This design was run with modified .lib files in place of the original ASAP7 PDK's. Gate delays, capacitances and power were changed (see the excerpt below), so these are not the results of the original ASAP7. The PDK's .lef, .gds and wire RC files are unchanged.

`config.mk`:
```
export PLATFORM = asap7
export DESIGN_NAME = word_serializer_param
export DESIGN_NICKNAME = d
export VERILOG_FILES = /design/src/rtl/word_serializer_param_pkg.sv /design/src/rtl/word_serializer_param.sv
export SDC_FILE = /design/constraint.sdc
export NUM_CORES = 1
export LEC_CHECK = 0
export BUFFER_PORTS_ARGS = -buffer_cell BUFx2_ASAP7_75t_R
export CAP_MARGIN = 25
export CORE_MARGIN = 1
export CORE_UTILIZATION = 40
export CORNER = TC
export CTS_BUF_LIST = BUFx4_ASAP7_75t_R
export CTS_CLUSTER_SIZE = 12
export DETAILED_ROUTE_END_ITERATION = 10
export PLACE_DENSITY = 0.61
export SYNTH_ARGS = -nofsm -noshare
export SYNTH_HDL_FRONTEND = slang
export SYNTH_SLANG_ARGS = --single-unit
export TC_NLDM_LIB_FILES = /design/modified/asap7sc7p5t_AO_RVT_TT_nldm_211120.lib /design/modified/asap7sc7p5t_INVBUF_RVT_TT_nldm_220122.lib /design/modified/asap7sc7p5t_OA_RVT_TT_nldm_211120.lib /design/modified/asap7sc7p5t_SIMPLE_RVT_TT_nldm_211120.lib /design/modified/asap7sc7p5t_SEQ_RVT_TT_nldm_220123.lib
```
`constraint.sdc`:
```
# times in ps, capacitances in fF
create_clock -name clk_4f -period 300 [get_ports clk_4f]
set_input_delay 45 -clock clk_4f [delete_from_list [all_inputs] [get_ports clk_4f]]
set_output_delay 45 -clock clk_4f [all_outputs]
set_load 10 [all_outputs]
```
`src/rtl/word_serializer_param_pkg.sv`:
```
// Shared types and helpers for the parametrised word serializer.
package ser_pkg;

  typedef enum logic [0:0] {
    SER_IDLE  = 1'b0,
    SER_SHIFT = 1'b1
  } ser_state_e;

  localparam int SER_IN_W_DEF  = 32;
  localparam int SER_OUT_W_DEF = 8;

  // Lane counter width; a single-lane word still needs a 1-bit counter.
  function automatic int ser_cnt_w(input int ratio);
    if (ratio <= 1) begin
      return 1;
    end else begin
      return $clog2(ratio);
    end
  endfunction

endpackage

```
`src/rtl/word_serializer_param.sv`:
```
// Serializes IN_W-bit words into IN_W/OUT_W lanes with valid/ready on both sides.
// Optional macro SERIALIZER_PARITY_EN adds parity_out (XOR of data_out).
module word_serializer_param
  import ser_pkg::*;
#(
  parameter int IN_W      = SER_IN_W_DEF,
  parameter int OUT_W     = SER_OUT_W_DEF,
  parameter int MSB_FIRST = 1
) (
  input  logic             clk_4f,
  input  logic             reset,
  input  logic             valid_in,
  output logic             ready_in,
  input  logic [IN_W-1:0]  data_in,
  output logic             valid_out,
  input  logic             ready_out,
  output logic [OUT_W-1:0] data_out,
  output logic             last_out,
`ifdef SERIALIZER_PARITY_EN
  output logic             parity_out,
`endif
  output logic             busy
);

  localparam int RATIO = IN_W / OUT_W;
  localparam int CNT_W = ser_cnt_w(RATIO);
  localparam logic [CNT_W-1:0] LAST_CNT = CNT_W'(RATIO - 1);

  if (((IN_W % OUT_W) != 0) || (IN_W < OUT_W)) begin : g_bad_width
    $error("word_serializer_param: IN_W must be a positive multiple of OUT_W");
  end

  ser_state_e       state_r;
  ser_state_e       next_state_s;
  logic [IN_W-1:0]  hold_r;
  logic [IN_W-1:0]  next_hold_s;
  logic [CNT_W-1:0] cnt_r;
  logic [CNT_W-1:0] next_cnt_s;
  logic             valid_r;
  logic [OUT_W-1:0] data_r;
  logic             last_r;
  logic [OUT_W-1:0] next_lane_s;
  logic             next_shift_s;

  function automatic logic [OUT_W-1:0] lane_of(input logic [IN_W-1:0] w,
                                               input logic [CNT_W-1:0] c);
    logic [CNT_W-1:0] idx;
    idx = (MSB_FIRST != 0) ? (LAST_CNT - c) : c;
    return w[int'(idx) * OUT_W +: OUT_W];
  endfunction

  function automatic logic parity_of(input logic [OUT_W-1:0] d);
    return ^d;
  endfunction

  assign busy      = (state_r == SER_SHIFT);
  assign ready_in  = !busy || (last_r && ready_out);
  assign valid_out = valid_r;
  assign data_out  = data_r;
  assign last_out  = last_r;

  // Next state, holding word and lane index from the two handshakes.
  always_comb begin
    next_state_s = state_r;
    next_hold_s  = hold_r;
    next_cnt_s   = cnt_r;
    case (state_r)
      SER_IDLE: begin
        if (valid_in) begin
          next_state_s = SER_SHIFT;
          next_hold_s  = data_in;
          next_cnt_s   = {CNT_W{1'b0}};
        end else begin
          next_state_s = SER_IDLE;
        end
      end
      SER_SHIFT: begin
        if (ready_out) begin
          if (last_r) begin
            next_cnt_s = {CNT_W{1'b0}};
            if (valid_in) begin
              next_hold_s = data_in;
            end else begin
              next_state_s = SER_IDLE;
            end
          end else begin
            next_cnt_s = cnt_r + CNT_W'(1);
          end
        end else begin
          next_cnt_s = cnt_r;
        end
      end
      default: begin
        next_state_s = SER_IDLE;
        next_cnt_s   = {CNT_W{1'b0}};
      end
    endcase
  end

  // Lane presented after the coming edge, so the outputs can be registered.
  always_comb begin
    next_shift_s = (next_state_s == SER_SHIFT);
    if (next_shift_s) begin
      next_lane_s = lane_of(next_hold_s, next_cnt_s);
    end else begin
      next_lane_s = {OUT_W{1'b0}};
    end
  end

  // State, holding register, counter and registered lane outputs.
  always_ff @(posedge clk_4f) begin
    if (reset) begin
      state_r <= SER_IDLE;
      hold_r  <= {IN_W{1'b0}};
      cnt_r   <= {CNT_W{1'b0}};
      valid_r <= 1'b0;
      data_r  <= {OUT_W{1'b0}};
      last_r  <= 1'b0;
    end else begin
      state_r <= next_state_s;
      hold_r  <= next_hold_s;
      cnt_r   <= next_cnt_s;
      valid_r <= next_shift_s;
      data_r  <= next_lane_s;
      last_r  <= next_shift_s && (next_cnt_s == LAST_CNT);
    end
  end

`ifdef SERIALIZER_PARITY_EN
  logic parity_r;

  assign parity_out = parity_r;

  // Parity follows the registered lane, zero while no lane is valid.
  always_ff @(posedge clk_4f) begin
    if (reset) begin
      parity_r <= 1'b0;
    end else begin
      parity_r <= parity_of(next_lane_s);
    end
  end
`else
  logic unused_parity_s;
  assign unused_parity_s = parity_of(next_lane_s);
`endif

endmodule

```
`asap7_excerpts/config.mk`:
```
# Excerpt of asap7/config.mk
# The design's config.mk overrides what is set with ?=.
export DONT_USE_CELLS          = *x1p*_ASAP7* *xp*_ASAP7*
export DONT_USE_CELLS          += SDF* ICG*
export IO_PLACER_H             ?= M4
export IO_PLACER_V             ?= M5
export PLACE_DENSITY ?= 0.60
export MIN_ROUTING_LAYER       ?= M2
export MIN_CLK_ROUTING_LAYER   ?= M4
export MAX_ROUTING_LAYER       ?= M7
```
`asap7_excerpts/tech.lef`:
```
# Excerpt of asap7/lef/asap7_tech_1x_201209.lef
LAYER M1
  TYPE ROUTING ;
  DIRECTION VERTICAL ;
  PITCH 0.036 ;
  WIDTH 0.018 ;
END M1
LAYER M2
  TYPE ROUTING ;
  DIRECTION HORIZONTAL ;
  WIDTH 0.018 ;
  PITCH 0.045 0.036 ;
END M2
LAYER M3
  TYPE ROUTING ;
  DIRECTION VERTICAL ;
  PITCH 0.036 ;
  WIDTH 0.018 ;
END M3
LAYER M4
  TYPE ROUTING ;
  DIRECTION HORIZONTAL ;
  PITCH 0.048 ;
  WIDTH 0.024 ;
END M4
LAYER M5
  TYPE ROUTING ;
  DIRECTION VERTICAL ;
  PITCH 0.048 ;
  WIDTH 0.024 ;
END M5
LAYER M6
  TYPE ROUTING ;
  DIRECTION HORIZONTAL ;
  PITCH 0.064 ;
  WIDTH 0.032 ;
END M6
LAYER M7
  TYPE ROUTING ;
  DIRECTION VERTICAL ;
  PITCH 0.064 ;
  WIDTH 0.032 ;
  TYPE ROUTING ;
  DIRECTION VERTICAL ;
END M7
# Excerpt of asap7/lef/asap7sc7p5t_28_R_1x_220121a.lef
SITE asap7sc7p5t
  CLASS CORE ;
  SIZE 0.054 BY 0.270 ;
END asap7sc7p5t
```
`asap7_excerpts/setRC.tcl`:
```
# Excerpt of asap7/setRC.tcl
# kohm/um and fF/um, for estimates until the routed wires are extracted.
set_layer_rc -layer M2 -resistance 4.62311E-02 -capacitance 1.84542E-01
set_layer_rc -layer M3 -resistance 3.63251E-02 -capacitance 1.53955E-01
set_layer_rc -layer M4 -resistance 2.03083E-02 -capacitance 1.89434E-01
set_layer_rc -layer M5 -resistance 1.93005E-02 -capacitance 1.71593E-01
set_layer_rc -layer M6 -resistance 1.18619E-02 -capacitance 1.76146E-01
set_layer_rc -layer M7 -resistance 1.25311E-02 -capacitance 1.47030E-01
set_wire_rc -signal -resistance 3.23151E-02 -capacitance 1.73323E-01
set_wire_rc -clock -resistance 5.13971E-02 -capacitance 1.44549E-01
```
`asap7_excerpts/modified/cells.lib`:
```
/* modified .lib (not the original values) */
/* An excerpt, not the whole library; the values are the modified ones that the flow read. It holds,
   for a selection of cell families, the type with the most instances after synthesis (run 1). Some
   cells of the worst setup path after layout (run 1) are included. Some of that path's arcs have
   their delay table, with only the index points near the path's slews and loads. Where several
   tables fit an arc's edges, the slowest sets its delay; tables that set no delay on this path are
   left out. The other tables are samples, cut to their first index points. Units and nominal
   conditions, the same in each file, are given once. Everything else is left out. */
/* /design/modified/asap7sc7p5t_AO_RVT_TT_nldm_211120.lib (modified) */
library (asap7sc7p5t_AO_RVT_TT_nldm_211120) {
  delay_model : table_lookup;
  capacitive_load_unit (1,ff);
  leakage_power_unit : "1pW";
  time_unit : "1ps";
  voltage_unit : "1V";
  input_threshold_pct_fall : 50;
  input_threshold_pct_rise : 50;
  nom_voltage : 0.7;
  output_threshold_pct_fall : 50;
  output_threshold_pct_rise : 50;
  slew_lower_threshold_pct_fall : 10;
  slew_lower_threshold_pct_rise : 10;
  slew_upper_threshold_pct_fall : 90;
  slew_upper_threshold_pct_rise : 90;
  lu_table_template (delay_template_7x7_x1) {
    variable_1 : input_net_transition;
    variable_2 : total_output_net_capacitance;
  }
  power_lut_template (power_template_7x7_x1) {
    variable_1 : input_transition_time;
    variable_2 : total_output_net_capacitance;
  }
  cell (AO211x2_ASAP7_75t_R) {
    area : 0.23328;
    leakage_power () {
      value : 420.594;
    }
    pin (Y) {
      direction : output;
      function : "(A1 * A2) + (B) + (C)";
      timing () {
        related_pin : "C";
        timing_sense : positive_unate;
        timing_type : combinational;
        when : "(A1 * !A2 * !B)";
        cell_rise (delay_template_7x7_x1) {
          index_1 ("20, 40");
          index_2 ("1.44, 2.88");
          values ( \
            "33.6635, 38.294", \
            "41.5597, 46.2029" \
          );
        }
      }
      internal_power () {
        related_pin : "C";
        when : "(!A1 * !A2 * !B)";
        rise_power (power_template_7x7_x1) {
          index_1 ("5, 10");
          index_2 ("1.44, 2.88, 5.76");
          values ( \
            "0.180224, 0.18978, 0.200111", \
            "0.171409, 0.180698, 0.190903" \
          );
        }
      }
    }
    pin (A1) {
      direction : input;
      capacitance : 1.0494;
    }
    pin (A2) {
      direction : input;
      capacitance : 0.988772;
    }
    pin (B) {
      direction : input;
      capacitance : 0.951355;
    }
    pin (C) {
      direction : input;
      capacitance : 0.997448;
    }
  }
}
/* /design/modified/asap7sc7p5t_INVBUF_RVT_TT_nldm_220122.lib (modified) */
library (asap7sc7p5t_INVBUF_RVT_TT_nldm_211120) {
  lu_table_template (delay_template_7x7_x1) {
    variable_1 : input_net_transition;
    variable_2 : total_output_net_capacitance;
  }
  cell (BUFx12f_ASAP7_75t_R) {
    area : 0.26244;
    pin (Y) {
      direction : output;
      function : "A";
      timing () {
        related_pin : "A";
        timing_sense : positive_unate;
        timing_type : combinational;
        cell_rise (delay_template_7x7_x1) {
          index_1 ("10, 20, 40, 80");
          index_2 ("11.52, 23.04, 46.08");
          values ( \
            "18.9606, 23.327, 31.4392", \
            "22.0846, 26.4541, 34.5423", \
            "26.8713, 31.3293, 39.4508", \
            "33.4683, 37.9599, 46.1279" \
          );
        }
      }
    }
    pin (A) {
      direction : input;
      capacitance : 2.22574;
    }
  }
  cell (BUFx2_ASAP7_75t_R) {
    area : 0.0729;
    leakage_power () {
      value : 331.515;
    }
    pin (Y) {
      direction : output;
      function : "A";
    }
    pin (A) {
      direction : input;
      capacitance : 0.507565;
    }
  }
  cell (INVx1_ASAP7_75t_R) {
    area : 0.04374;
    leakage_power () {
      value : 143.245;
    }
    pin (Y) {
      direction : output;
      function : "!A";
    }
    pin (A) {
      direction : input;
      capacitance : 0.743914;
    }
  }
  cell (INVx3_ASAP7_75t_R) {
    area : 0.0729;
    pin (Y) {
      direction : output;
      function : "!A";
      timing () {
        related_pin : "A";
        timing_sense : negative_unate;
        timing_type : combinational;
        cell_rise (delay_template_7x7_x1) {
          index_1 ("20, 40, 80, 160");
          index_2 ("1.44, 2.88, 5.76");
          values ( \
            "12.183, 15.7665, 21.3636", \
            "16.2139, 21.3531, 29.0055", \
            "21.7681, 28.871, 39.3874", \
            "29.3507, 38.9596, 53.7507" \
          );
        }
      }
    }
    pin (A) {
      direction : input;
      capacitance : 2.12023;
    }
  }
}
/* /design/modified/asap7sc7p5t_OA_RVT_TT_nldm_211120.lib (modified) */
library (asap7sc7p5t_OA_RVT_TT_nldm_211120) {
  lu_table_template (delay_template_7x7_x1) {
    variable_1 : input_net_transition;
    variable_2 : total_output_net_capacitance;
  }
  power_lut_template (power_template_7x7_x1) {
    variable_1 : input_transition_time;
    variable_2 : total_output_net_capacitance;
  }
  cell (OA21x2_ASAP7_75t_R) {
    area : 0.10206;
    pin (Y) {
      direction : output;
      function : "(A1 * B) + (A2 * B)";
      timing () {
        related_pin : "B";
        timing_sense : positive_unate;
        timing_type : combinational;
        when : "(A1 * !A2)";
        cell_rise (delay_template_7x7_x1) {
          index_1 ("5, 10, 20");
          index_2 ("2.88, 5.76, 11.52");
          values ( \
            "29.8005, 37.2641, 51.061", \
            "31.1449, 38.6247, 52.4295", \
            "33.8159, 41.2822, 55.0868" \
          );
        }
      }
    }
    pin (A1) {
      direction : input;
      capacitance : 0.682261;
    }
    pin (A2) {
      direction : input;
      capacitance : 0.719416;
    }
    pin (B) {
      direction : input;
      capacitance : 0.704364;
    }
  }
  cell (OAI21x1_ASAP7_75t_R) {
    area : 0.11664;
    leakage_power () {
      value : 261.959;
    }
    pin (Y) {
      direction : output;
      function : "(!A1 * !A2) + (!B)";
      internal_power () {
        related_pin : "B";
        when : "(!A1 * A2)";
        rise_power (power_template_7x7_x1) {
          index_1 ("5, 10");
          index_2 ("0.72, 1.44");
          values ( \
            "0.346816, 0.350541", \
            "0.336714, 0.343461" \
          );
        }
      }
    }
    pin (A1) {
      direction : input;
      capacitance : 1.36825;
    }
    pin (A2) {
      direction : input;
      capacitance : 1.17157;
    }
    pin (B) {
      direction : input;
      capacitance : 1.53835;
    }
  }
}
/* /design/modified/asap7sc7p5t_SIMPLE_RVT_TT_nldm_211120.lib (modified) */
library (asap7sc7p5t_SIMPLE_RVT_TT_nldm_211120) {
  lu_table_template (delay_template_7x7_x1) {
    variable_1 : input_net_transition;
    variable_2 : total_output_net_capacitance;
  }
  cell (AND3x1_ASAP7_75t_R) {
    area : 0.08748;
    leakage_power () {
      value : 140.056;
    }
    pin (Y) {
      direction : output;
      function : "(A * B * C)";
    }
    pin (A) {
      direction : input;
      capacitance : 0.713604;
    }
    pin (B) {
      direction : input;
      capacitance : 0.669148;
    }
    pin (C) {
      direction : input;
      capacitance : 0.668271;
    }
  }
  cell (AND3x4_ASAP7_75t_R) {
    area : 0.20412;
    pin (Y) {
      direction : output;
      function : "(A * B * C)";
      timing () {
        related_pin : "B";
        timing_sense : positive_unate;
        timing_type : combinational;
        cell_rise (delay_template_7x7_x1) {
          index_1 ("40, 80");
          index_2 ("2.88, 5.76, 11.52");
          values ( \
            "40.4579, 45.2787, 53.3934", \
            "48.1314, 53.0968, 61.3108" \
          );
        }
      }
    }
    pin (A) {
      direction : input;
      capacitance : 1.20384;
    }
    pin (B) {
      direction : input;
      capacitance : 1.15294;
    }
    pin (C) {
      direction : input;
      capacitance : 1.1916;
    }
  }
  cell (NAND2x1_ASAP7_75t_R) {
    area : 0.08748;
    leakage_power () {
      value : 130.467;
    }
    pin (Y) {
      direction : output;
      function : "(!A) + (!B)";
      timing () {
        related_pin : "A";
        timing_sense : negative_unate;
        timing_type : combinational;
        cell_rise (delay_template_7x7_x1) {
          index_1 ("5, 10");
          index_2 ("0.72, 1.44");
          values ( \
            "10.5846, 13.6081", \
            "12.3343, 15.4571" \
          );
        }
      }
    }
    pin (A) {
      direction : input;
      capacitance : 1.01989;
    }
    pin (B) {
      direction : input;
      capacitance : 1.02004;
    }
  }
  cell (NOR3x1_ASAP7_75t_R) {
    area : 0.16038;
    leakage_power () {
      value : 224.846;
    }
    pin (Y) {
      direction : output;
      function : "(!A * !B * !C)";
      timing () {
        related_pin : "A";
        timing_sense : negative_unate;
        timing_type : combinational;
        cell_rise (delay_template_7x7_x1) {
          index_1 ("5, 10, 20");
          index_2 ("0.72, 1.44");
          values ( \
            "11.0877, 14.7028", \
            "12.7172, 16.4326", \
            "15.6173, 19.8901" \
          );
        }
      }
    }
    pin (A) {
      direction : input;
      capacitance : 1.73691;
    }
    pin (B) {
      direction : input;
      capacitance : 1.68724;
    }
    pin (C) {
      direction : input;
      capacitance : 1.63046;
    }
  }
  cell (OR3x1_ASAP7_75t_R) {
    area : 0.08748;
    leakage_power () {
      value : 276.602;
    }
    pin (Y) {
      direction : output;
      function : "(A) + (B) + (C)";
      timing () {
        related_pin : "A";
        timing_sense : positive_unate;
        timing_type : combinational;
        cell_rise (delay_template_7x7_x1) {
          index_1 ("5, 10");
          index_2 ("0.72, 1.44, 2.88");
          values ( \
            "13.1717, 16.2013, 21.9589", \
            "14.8306, 17.8546, 23.6212" \
          );
        }
      }
    }
    pin (A) {
      direction : input;
      capacitance : 0.591509;
    }
    pin (B) {
      direction : input;
      capacitance : 0.553062;
    }
    pin (C) {
      direction : input;
      capacitance : 0.553348;
    }
  }
}
/* /design/modified/asap7sc7p5t_SEQ_RVT_TT_nldm_220123.lib (modified) */
library (asap7sc7p5t_SEQ_RVT_TT_nldm_220123) {
  lu_table_template (delay_template_7x7) {
    variable_1 : input_net_transition;
    variable_2 : total_output_net_capacitance;
  }
  power_lut_template (passive_power_template_7x1) {
    variable_1 : input_transition_time;
  }
  cell (DFFHQNx1_ASAP7_75t_R) {
    area : 0.2916;
    leakage_power () {
      value : 340.011;
    }
    pin (QN) {
      direction : output;
      function : "IQN";
      timing () {
        related_pin : "CLK";
        timing_sense : non_unate;
        timing_type : rising_edge;
        cell_fall (delay_template_7x7) {
          index_1 ("20, 40");
          index_2 ("1.44, 2.88");
          values ( \
            "68.9929, 79.3033", \
            "75.9734, 86.2818" \
          );
        }
      }
    }
    pin (CLK) {
      direction : input;
      capacitance : 0.550694;
      internal_power () {
        when : "(!D * !QN)";
        fall_power (passive_power_template_7x1) {
          index_1 ("5, 10");
          values ( \
            "0.556622, 0.553293" \
          );
        }
      }
    }
    pin (D) {
      direction : input;
      capacitance : 0.648234;
    }
    ff (IQN,IQNN) {
      clocked_on : "CLK";
      next_state : "!D";
    }
  }
}
```
# results with the modified .lib
Use of the excerpt's cells after synthesis (run 1) --
Cells by type:
- DFFHQNx1 | number 44, area of all instances 12.830 um^2
- OAI21x1 | number 32, area of all instances 3.732 um^2
- AND3x1 | number 19, area of all instances 1.662 um^2
- OR3x1 | number 18, area of all instances 1.575 um^2
- NAND2x1 | number 17, area of all instances 1.487 um^2
- AO211x2 | number 16, area of all instances 3.732 um^2
- BUFx2 | number 13, area of all instances 0.948 um^2
- INVx1 | number 13, area of all instances 0.569 um^2
- OA21x2 | number 4, area of all instances 0.408 um^2
- BUFx12f | number 2, area of all instances 0.525 um^2
- NOR3x1 | number 1, area of all instances 0.160 um^2
- INVx3 | number 1, area of all instances 0.073 um^2
- types not in the excerpt (10) | number 38, area of all instances 4.432 um^2
- total | number 218, area of all instances 32.134 um^2

Worst setup path after layout (run 1), arc by arc --
Loads are pin plus wire capacitance. Wire resistance can move a delay away from a plain table lookup.
Start of the path: kind reg2reg, clock arrival at the launching flip-flop 55.6 ps
Arc by arc:
- DFFHQNx1 | arc CLK -> QN, transitions rise -> fall, wire delay to the input 0.0 ps, slew at the input 27.2 ps, fanout 2, load 2.79 fF, arc delay 81.1 ps
- INVx3 | arc A -> Y, transitions fall -> rise, wire delay to the input 0.2 ps, slew at the input 43.0 ps, fanout 2, load 1.43 fF, arc delay 16.6 ps
- OA21x2 | arc B -> Y, transitions rise -> rise, wire delay to the input 0.1 ps, slew at the input 18.4 ps, fanout 5, load 6.65 fF, arc delay 42.6 ps
- AND3x4 | arc B -> Y, transitions rise -> rise, wire delay to the input 0.7 ps, slew at the input 41.7 ps, fanout 3, load 4.65 fF, arc delay 43.6 ps
- BUFx12f | arc A -> Y, transitions rise -> rise, wire delay to the input 0.3 ps, slew at the input 22.0 ps, fanout 17, load 21.20 fF, arc delay 24.4 ps
- AO211x2 | arc C -> Y, transitions rise -> rise, wire delay to the input 4.3 ps, slew at the input 26.5 ps, fanout 1, load 0.67 fF, arc delay 33.7 ps
- AO33x2 | arc B2 -> Y, transitions rise -> rise, wire delay to the input 0.1 ps, slew at the input 12.9 ps, fanout 1, load 0.71 fF, arc delay 37.0 ps
End of the path: data arrival time 340.3 ps, data required time 340.4 ps, path slack 0.1 ps

# results with the modified .lib
==> results of run 1 <==
## metal layers
| metal | vias to the layer above | share of wire [%] | GRT usage [%] |
|---|---|---|---|
| M1 | 889 | - | - |
| M2 | 1125 | 48 | 15.6 |
| M3 | 107 | 40 | 9.36 |
| M4 | 24 | 8.0 | 2.56 |
| M5 | 0 | 3.7 | 1.97 |
| M6 | 0 | 0 | 0 |
| M7 | - | 0 | 0 |
## sequential cells by signal, summed over array words and instances, names as in the netlist
register,flops
hold_r,32
valid_out,1
cnt_r,2
last_out,1
data_out,8
## final cells by class
class / instances / area [um2]
Fill cell: 429 / 38.2
Clock buffer: 5 / 0.510
Sequential cell: 44 / 12.8
Timing Repair Buffer: 66 / 6.17
Clock inverter: 3 / 0.175
Multi-Input combinational cell: 136 / 16.4
Tap cell: 64 / 1.87
Inverter: 16 / 0.846
## kinds of logic after synthesis
family | count (synthesis)
AOI/OAI and AO/OA | 78
buffers and inverters | 38
DFF | 44
and+or+nand+nor | 58
## power breakdown
part | internal (uW) | switching [uW] | leakage, uW
Combinational | 41.8 | 53.1 | 0.0502
Clock | 21.5 | 61.8 | 0.00188
Sequential | 184 | 10.2 | 0.0147
Total | 247 | 125 | 0.0668
## through the flow
| step | power, uW | hold slack, ps | instance area [um2] | std cells |
|---|---|---|---|---|
| 2_1_floorplan | 277 | 44.5 | 32.2 | 218 |
| 3_5_place_dp | 292 | 73.1 | 36.8 | 321 |
| 6_report | 372 | 8.17 | 38.8 | 334 |
| 5_1_grt | 384 | 7.67 | 38.8 | 334 |
| 3_3_place_gp | 292 | 73.3 | 36.8 | 321 |
| 4_1_cts | 372 | 7.52 | 38.0 | 330 |
## placed cells by master (no fill, tap or decap), drive strengths merged
cell / instances
OAI21: 32
AND2: 2
OA21: 4
NAND2: 17
BUF: 71
AND3: 19
NOR3: 1
DFFHQN: 44
AO33: 8
OA211: 16
AO211: 16
AOI21: 1
OR3: 18
AO21: 1
NOR2: 1
INV: 19
## critical path, cell delays in order, from the launching register on
cell and delay (ps):
DFFHQNx1 81, INVx3 17, OA21x2 43, AND3x4 44, BUFx12f 24, AO211x2 34
AO33x2 37
## how the worst min path moves through the flow
stage,end,start,slack (ps)
2_1_floorplan,cnt_r[0],reset,45
6_report,cnt_r[0],reset,8
3_3_place_gp,cnt_r[0],reset,73
5_1_grt,cnt_r[0],reset,8
4_1_cts,cnt_r[0],reset,8
3_5_place_dp,cnt_r[0],reset,73
## repair_timing
action                                  in CTS  in global routing
setup buffers                                0                  3
endpoints found under the setup margin       5                  9
cloned                                       1                  1
pin swaps                                    0                  4
resized for setup                            9                  9
==> metrics.txt, run 1 <==
Max Clk Rate=about 3.3 GHz; Area contributors post-synth=DFFHQNx1 (40%), AO211x2 (12%), OAI21x1 (12%); Routability Congestion=0.514; Reg2Reg Depth=6; crit start category=flop; mean post-synth cell area=roughly 0.15 um2; Worst-Skew Late Latency=~56 ps; vias=2,145; clock tree buffer depth=2; final core utilization=50.4%; Root Driver=BUFx4; post-synth top area share=between 30% and 40%; area of the core=between 70 and 80 um2; Compound-Gate Fraction of Synth Area=34.6%; Max FO, Critical Path=17; total CTS buffers=5; Wirelength per Cell=1.71 um; mapped cell area=about 32 um2; leakage=0.0668 uW; Final Max Tran Viols=0; Routed WL=572 um; post-route setup slack=0.144 ps; Hold Crit Class=in -> reg; CTS Hold Bufs=0; die width=around 11 um; Clock Skew=3.83 ps; Max Cap Viol=0; CTS tree=done; Worst Path Class, Setup=reg -> reg; H-tree depth=2; Layout Nets=305; adder-cell share of the synthesized area=0%; first-pass GRT wire length=about 940 um; R2R setup slack=0.1 ps; Antenna Nets Post-Route=0; Final period util=100%; dpl ws=-4.69 ps; Syn Inst Count=roughly 220; Slew @ Worst Pin=106 ps; DP HPWL=409 um; layout cell share with drive strength beyond 1=46.3%; fraction of registers with async set/reset=0%; area leader, netlist=DFFHQNx1; CP required=340 ps; post-layout minimum cycle time=300 ps; Simple-Gate Fraction of Synth Area=16.0%; DR WL M4=46 um; Detailed Routing Iterations Pass 1=4; main combinational cell family by area after synthesis=compound AO/OA/AOI/OAI gates; clock-pin slew on the worst setup and hold paths=27 ps; crit path to=data_out[6]; most instantiated cells after synthesis=DFFHQNx1 (44), OAI21x1 (32), AND3x1 (19); number of global-route vias before repair=roughly 2.0k; detailed-route DRC error count=0; RR Endpoint=data_out[6]; final setup vio count=0; Max-slew headroom=67.0%; M3 wire length=231 um; drt first-iter violations=62; Area growth, synth to finish=20.8%; CP Capture Type=flop; GR Util All Layers=a little under 6%; Peak VDD IR=roughly 2.4 mV; outcome=finished, final reports clean; Power Density=9590 nW/um2; setup tns final=0 ps; largest net degree at the start of global routing=34; RSZ-0062 raised after global routing=yes; Yosys reg bits=44; number of cell rows=32; xor/xnor share of the synthesized area=0%; Yosys warning count=1; Distinct cells, synth=22; sequential fraction of the synthesis area=39.9%; Remaining Overflow, GRT=0; CP Launch Point=valid_out; height of the die=11.0 um; I/O Buffers=47; # clock sinks=44; I/O pins=48; R2R Path Start=valid_out; Vias/cell=about 6.4; Post-synth top flop=DFFHQNx1; die area=120 um2; hold path depth=2; Synth Net Count=between 200 and 300; diode count=0; Initial Util=41.7%; Hold Fails Final Rpt=0; most numerous cell in the Yosys netlist=DFFHQNx1; Routed M2 length=272 um; Worst EP arrival=340 ps
Note: power is estimated with default switching activity, not from simulation.
==> inputs of run 2 (changes only) <==
--- a/config.mk
+++ b/config.mk
@@ -8,12 +8,12 @@
 export BUFFER_PORTS_ARGS = -buffer_cell BUFx2_ASAP7_75t_R
 export CAP_MARGIN = 25
 export CORE_MARGIN = 1
-export CORE_UTILIZATION = 40
+export CORE_UTILIZATION = 52
 export CORNER = TC
 export CTS_BUF_LIST = BUFx4_ASAP7_75t_R
-export CTS_CLUSTER_SIZE = 12
+export CTS_CLUSTER_SIZE = 25
 export DETAILED_ROUTE_END_ITERATION = 10
-export PLACE_DENSITY = 0.61
+export PLACE_DENSITY = 0.77
 export SYNTH_ARGS = -nofsm -noshare
 export SYNTH_HDL_FRONTEND = slang
 export SYNTH_SLANG_ARGS = --single-unit
# results with the modified .lib
==> metrics.txt, run 2 (synthesis gave the netlist of run 1 again) <==
Layout Nets=302; Detailed Routing Iterations Pass 1=4; Root Driver=BUFx4; Pint=approximately 250 uW; crit path buf inv count=3; die width=9.86 um; Routed WL=roughly 560 um; detailed-route DRC error count=0; leakage=~0.064 uW; Most flops, register=hold_r; Seq. cell area=12.8 um2; R2R setup slack=-3 ps; Sw Pwr=123 uW; fillcell total=328; diode count=0; slowest stage delay, CP=84 ps; Final Max Tran Viols=0; M3 wire length=257 um; Worst Path Class, Setup=reg -> reg; clock-pin slew on the worst setup and hold paths=about 25 ps; delay-heaviest family, CP=compound AO/OA/AOI/OAI gates; Hold Fails Final Rpt=0; CP required=351 ps; RR Endpoint=data_out[5]; layout cell share with drive strength beyond 1=45.7%; setup tns final=-16.3 ps; dpl ws=-8.02 ps; most common cell after layout, fill and taps aside=BUFx2; Vias/cell=6.75; number of cell rows=28; Power Density=9890 nW/um2; GR Util All Layers=7.46%; number of global-route vias before repair=2,097; CTS Hold Bufs=0; worst-path cell chain=INVx3 -> OA21x2 -> BUFx12f -> BUFx3 -> OR3x1 -> AO211x2 -> AO33x2; outcome=complete, but fails checks; final setup vio count=8; most frequent cells in the layout=BUFx2 (46), DFFHQNx1 (44), OAI21x1 (32), OR3x1 (18), AND3x1 (18); Routed M2 length=approximately 230 um; area of the core=59.2 um2; Antenna Nets Post-Route=0; Clock Power Share=about a quarter; Hold Crit Class=in -> reg; Max Clk Rate=around 3.3 GHz; area of the multi-input gates=around 16 um2; largest net degree at the start of global routing=34; RSZ-0062 raised after global routing=yes; critical path depth=7; I/O pins=48; CP Capture Type=flop; switching share of power=32.8%; post-layout minimum cycle time=303 ps; Slowest-stage cell, CP=DFFHQNx1; I/O Buffers=47; die area=97.2 um2; vias=2,181; Max-slew headroom=74.2%; Flop pwr share=51.7%; DR WL M4=52 um; Max FO, Critical Path=15; crit start category=flop; height of the die=9.86 um; Worst EP arrival=354 ps; R2R Path Start=valid_out; top routing layer used=M5; Slew @ Worst Pin=a little over 80 ps; DP HPWL=407 um; Initial Util=54.3%; crit path to=data_out[5]; Comb power frac=between 20% and 30%; Reg2Reg Depth=7; Area growth, synth to finish=18.2%; Wirelength per Cell=1.74 um; Clock Skew=3.35 ps; Routability Congestion=roughly 0.51; clock tree buffer depth=2; Remaining Overflow, GRT=0; CTS tree=done; # clock sinks=44; Final period util=101%; H-tree depth=2; post-route setup slack=-3.04 ps; max FFs per register=32; total CTS buffers=5; CP Launch Point=valid_out; Max Cap Viol=0; Peak VDD IR=roughly 2.7 mV; Worst-Skew Late Latency=56 ps; Hold Slack=8.46 ps; first-pass GRT wire length=941 um; drt first-iter violations=61; failing checks=negative setup slack
## run 2: stage by stage
step	std cells	area, um2	power (uW)	util, %
after CTS	321	37.6	375	63.6
after global routing	323	38.0	385	64.2
final	323	38.0	376	64.2
after detailed placement	312	36.5	292	61.6
after floorplan	218	32.2	277	-
after global placement	312	36.5	291	61.6
## run 2: timing repair
action	CTS	global route
resized for setup	11	5
setup endpoints to repair	25	9
pin swaps	0	0
gates cloned	1	0
setup buffers	0	2
## run 2: worst min-delay path by stage
stage / cells past startpoint / endpoint / slack [ps] / from
after floorplan: 1 / cnt_r[0] / 45 / reset
after global placement: 2 / cnt_r[0] / 73 / reset
after detailed placement: 2 / cnt_r[0] / 72 / reset
after CTS: 2 / cnt_r[0] / 8 / reset
after global routing: 2 / cnt_r[0] / 9 / reset
final: 2 / cnt_r[0] / 8 / reset
## run 2: per-layer routing
metal | GRT usage (%) | up-vias
M7 | 0 | -
M6 | 0 | 0
M5 | 2.95 | 0
M4 | 2.87 | 27
M3 | 13.7 | 116
M2 | 17.0 | 1155
M1 | - | 883
## run 2: layout make-up
cell class / count / share of cell area [%]
Tap cell: 56 / 4.30
Multi-Input combinational cell: 136 / 43.0
Inverter: 16 / 2.15
Timing Repair Buffer: 63 / 14.7
Sequential cell: 44 / 33.8
Clock inverter: 1 / 0.154
Clock buffer: 7 / 1.88
## run 2: power groups by stage
stage | combinational, uW | clock [uW] | sequential [uW]
5_1_grt | 97.7 | 92.7 | 195
3_3_place_gp | 89.9 | 0 | 201
4_1_cts | 92.5 | 88.1 | 194
2_1_floorplan | 76.9 | 0 | 200
3_5_place_dp | 90.9 | 0 | 201
6_report | 93.5 | 88.2 | 194
==> inputs of run 3 (changes only) <==
--- a/config.mk
+++ b/config.mk
@@ -8,12 +8,12 @@
 export BUFFER_PORTS_ARGS = -buffer_cell BUFx2_ASAP7_75t_R
 export CAP_MARGIN = 25
 export CORE_MARGIN = 1
-export CORE_UTILIZATION = 52
+export CORE_UTILIZATION = 50
 export CORNER = TC
-export CTS_BUF_LIST = BUFx4_ASAP7_75t_R
+export CTS_BUF_LIST = BUFx16f_ASAP7_75t_R
 export CTS_CLUSTER_SIZE = 25
 export DETAILED_ROUTE_END_ITERATION = 10
-export PLACE_DENSITY = 0.77
+export PLACE_DENSITY = 0.74
 export SYNTH_ARGS = -nofsm -noshare
 export SYNTH_HDL_FRONTEND = slang
 export SYNTH_SLANG_ARGS = --single-unit
# results with the modified .lib
==> metrics.txt, run 3 (synthesis gave the netlist of run 1 again) <==
Routability Congestion=0.524; height of the die=between 10 and 15 um; max FFs per register=32; clock tree buffer depth=2; Worst-Skew Late Latency=39 ps; GR Util All Layers=7.40%; post-layout minimum cycle time=293 ps; Post-Layout Inst Area=40.0 um2; Worst Path Class, Setup=reg -> reg; Clock Skew=2.57 ps; Vias/cell=6.59; fillcell total=288; total CTS buffers=5; Hold Fails Final Rpt=0; drt first-iter violations=90; CTS Hold Bufs=0; Antenna Nets Post-Route=0; detailed-route DRC error count=0; outcome=finished, final reports clean; setup tns final=0 ps; Max-slew headroom=74.0%; Max Cap Viol=0; I/O pins=48; Root Driver=BUFx16f; # clock sinks=44; CP Capture Type=flop; area of the core=a little over 60 um2; Peak VDD IR=between 3 and 4 mV; first-pass GRT wire length=approximately 950 um; vias=around 2.2k; Max Clk Rate=3.42 GHz; Max FO, Critical Path=9; diode count=0; I/O Buffers=47; Routed WL=about 600 um; final setup vio count=0; H-tree depth=2; layout cell share with drive strength beyond 1=46.9%; clock-pin slew on the worst setup and hold paths=between 10 and 15 ps; crit start category=flop; Area growth, synth to finish=24.5%; Initial Util=51.7%; Slew @ Worst Pin=83.2 ps; CP required=323 ps; Detailed Routing Iterations Pass 1=3; RSZ-0062 raised after global routing=yes; most frequent cells in the layout=BUFx2 (46), DFFHQNx1 (44), OAI21x1 (32), OR3x1 (18), AND3x1 (18); most common cell after layout, fill and taps aside=BUFx2; Worst EP arrival=between 300 and 400 ps; Layout Nets=310; largest net degree at the start of global routing=34; number of cell rows=29; Hold Crit Class=in -> reg; Remaining Overflow, GRT=0; Power Density=11,400 nW/um2; CTS tree=done; Most flops, register=hold_r; Final period util=97.6%; die area=~100 um2; Wirelength per Cell=1.77 um; number of global-route vias before repair=2,109; DP HPWL=414 um; die width=10.0 um; Hold Slack=29.3 ps; Area after DPL=37.2 um2; leakage=between 0.07 and 0.08 uW; Final Max Tran Viols=0
run 3: metal layers:
metal  global-route usage, %  share of wire, %  routed length (um)  up-vias
M4                      3.39                10                  61       24
M3                      13.5                45                 263      129
M6                         0                 0                   0        0
M2                      17.1                41                 244     1143
M1                         -                 -                   -      899
M5                      2.30               3.4                  20        0
M7                         0                 0                   0        -
run 3: where the power goes:
part           leakage (uW)  switching, uW  internal, uW
clock network       0.00767           72.5          90.6
registers            0.0147           10.2           187
logic                0.0492           53.8          42.7
run 3: worst max-delay path, cell delays in order, from the launching register on:
cell and delay [ps]:
DFFHQNx1 75, INVx3 17, OA21x2 42, AND3x4 43, BUFx6f 24, AO211x2 33, AO33x2 40
run 3: worst paths after layout:
check | from | endpoint | slack (ps) | cells past startpoint
max reg2reg | valid_out | data_out[1] | 7 | 6
min | reset | cnt_r[0] | 29 | 2
max | valid_out | data_out[1] | 7 | 6
min reg2reg | hold_r[17] | hold_r[17] | 85 | 2
run 3: cell type report:
class                      count  area, um2  area share [%]
clock inverter                 2      0.102           0.255
inverter                      16      0.773            1.93
timing repair buffer          71       6.25            15.6
multi-input combinational    136       16.4            41.1
clock buffer                   6       1.92            4.81
tap                           58       1.69            4.23
sequential                    44       12.8            32.1
run 3: metrics by stage:
stage	power [uW]	worst slack, ps	instances	util, %
global placement	294	-1.37	322	59.9
detailed placement	295	-5.88	322	59.9
finish	457	7.34	333	64.4
global route	469	-0.272	333	64.4
floorplan	277	-56.6	218	-
CTS	457	0.589	331	63.4
run 3: what timing repair did:
| item | in CTS | in global routing |
|---|---|---|
| setup buffers | 1 | 1 |
| cloned | 0 | 1 |
| endpoints found under the setup margin | 4 | 12 |
| pin swaps | 0 | 1 |
| resized for setup | 2 | 10 |
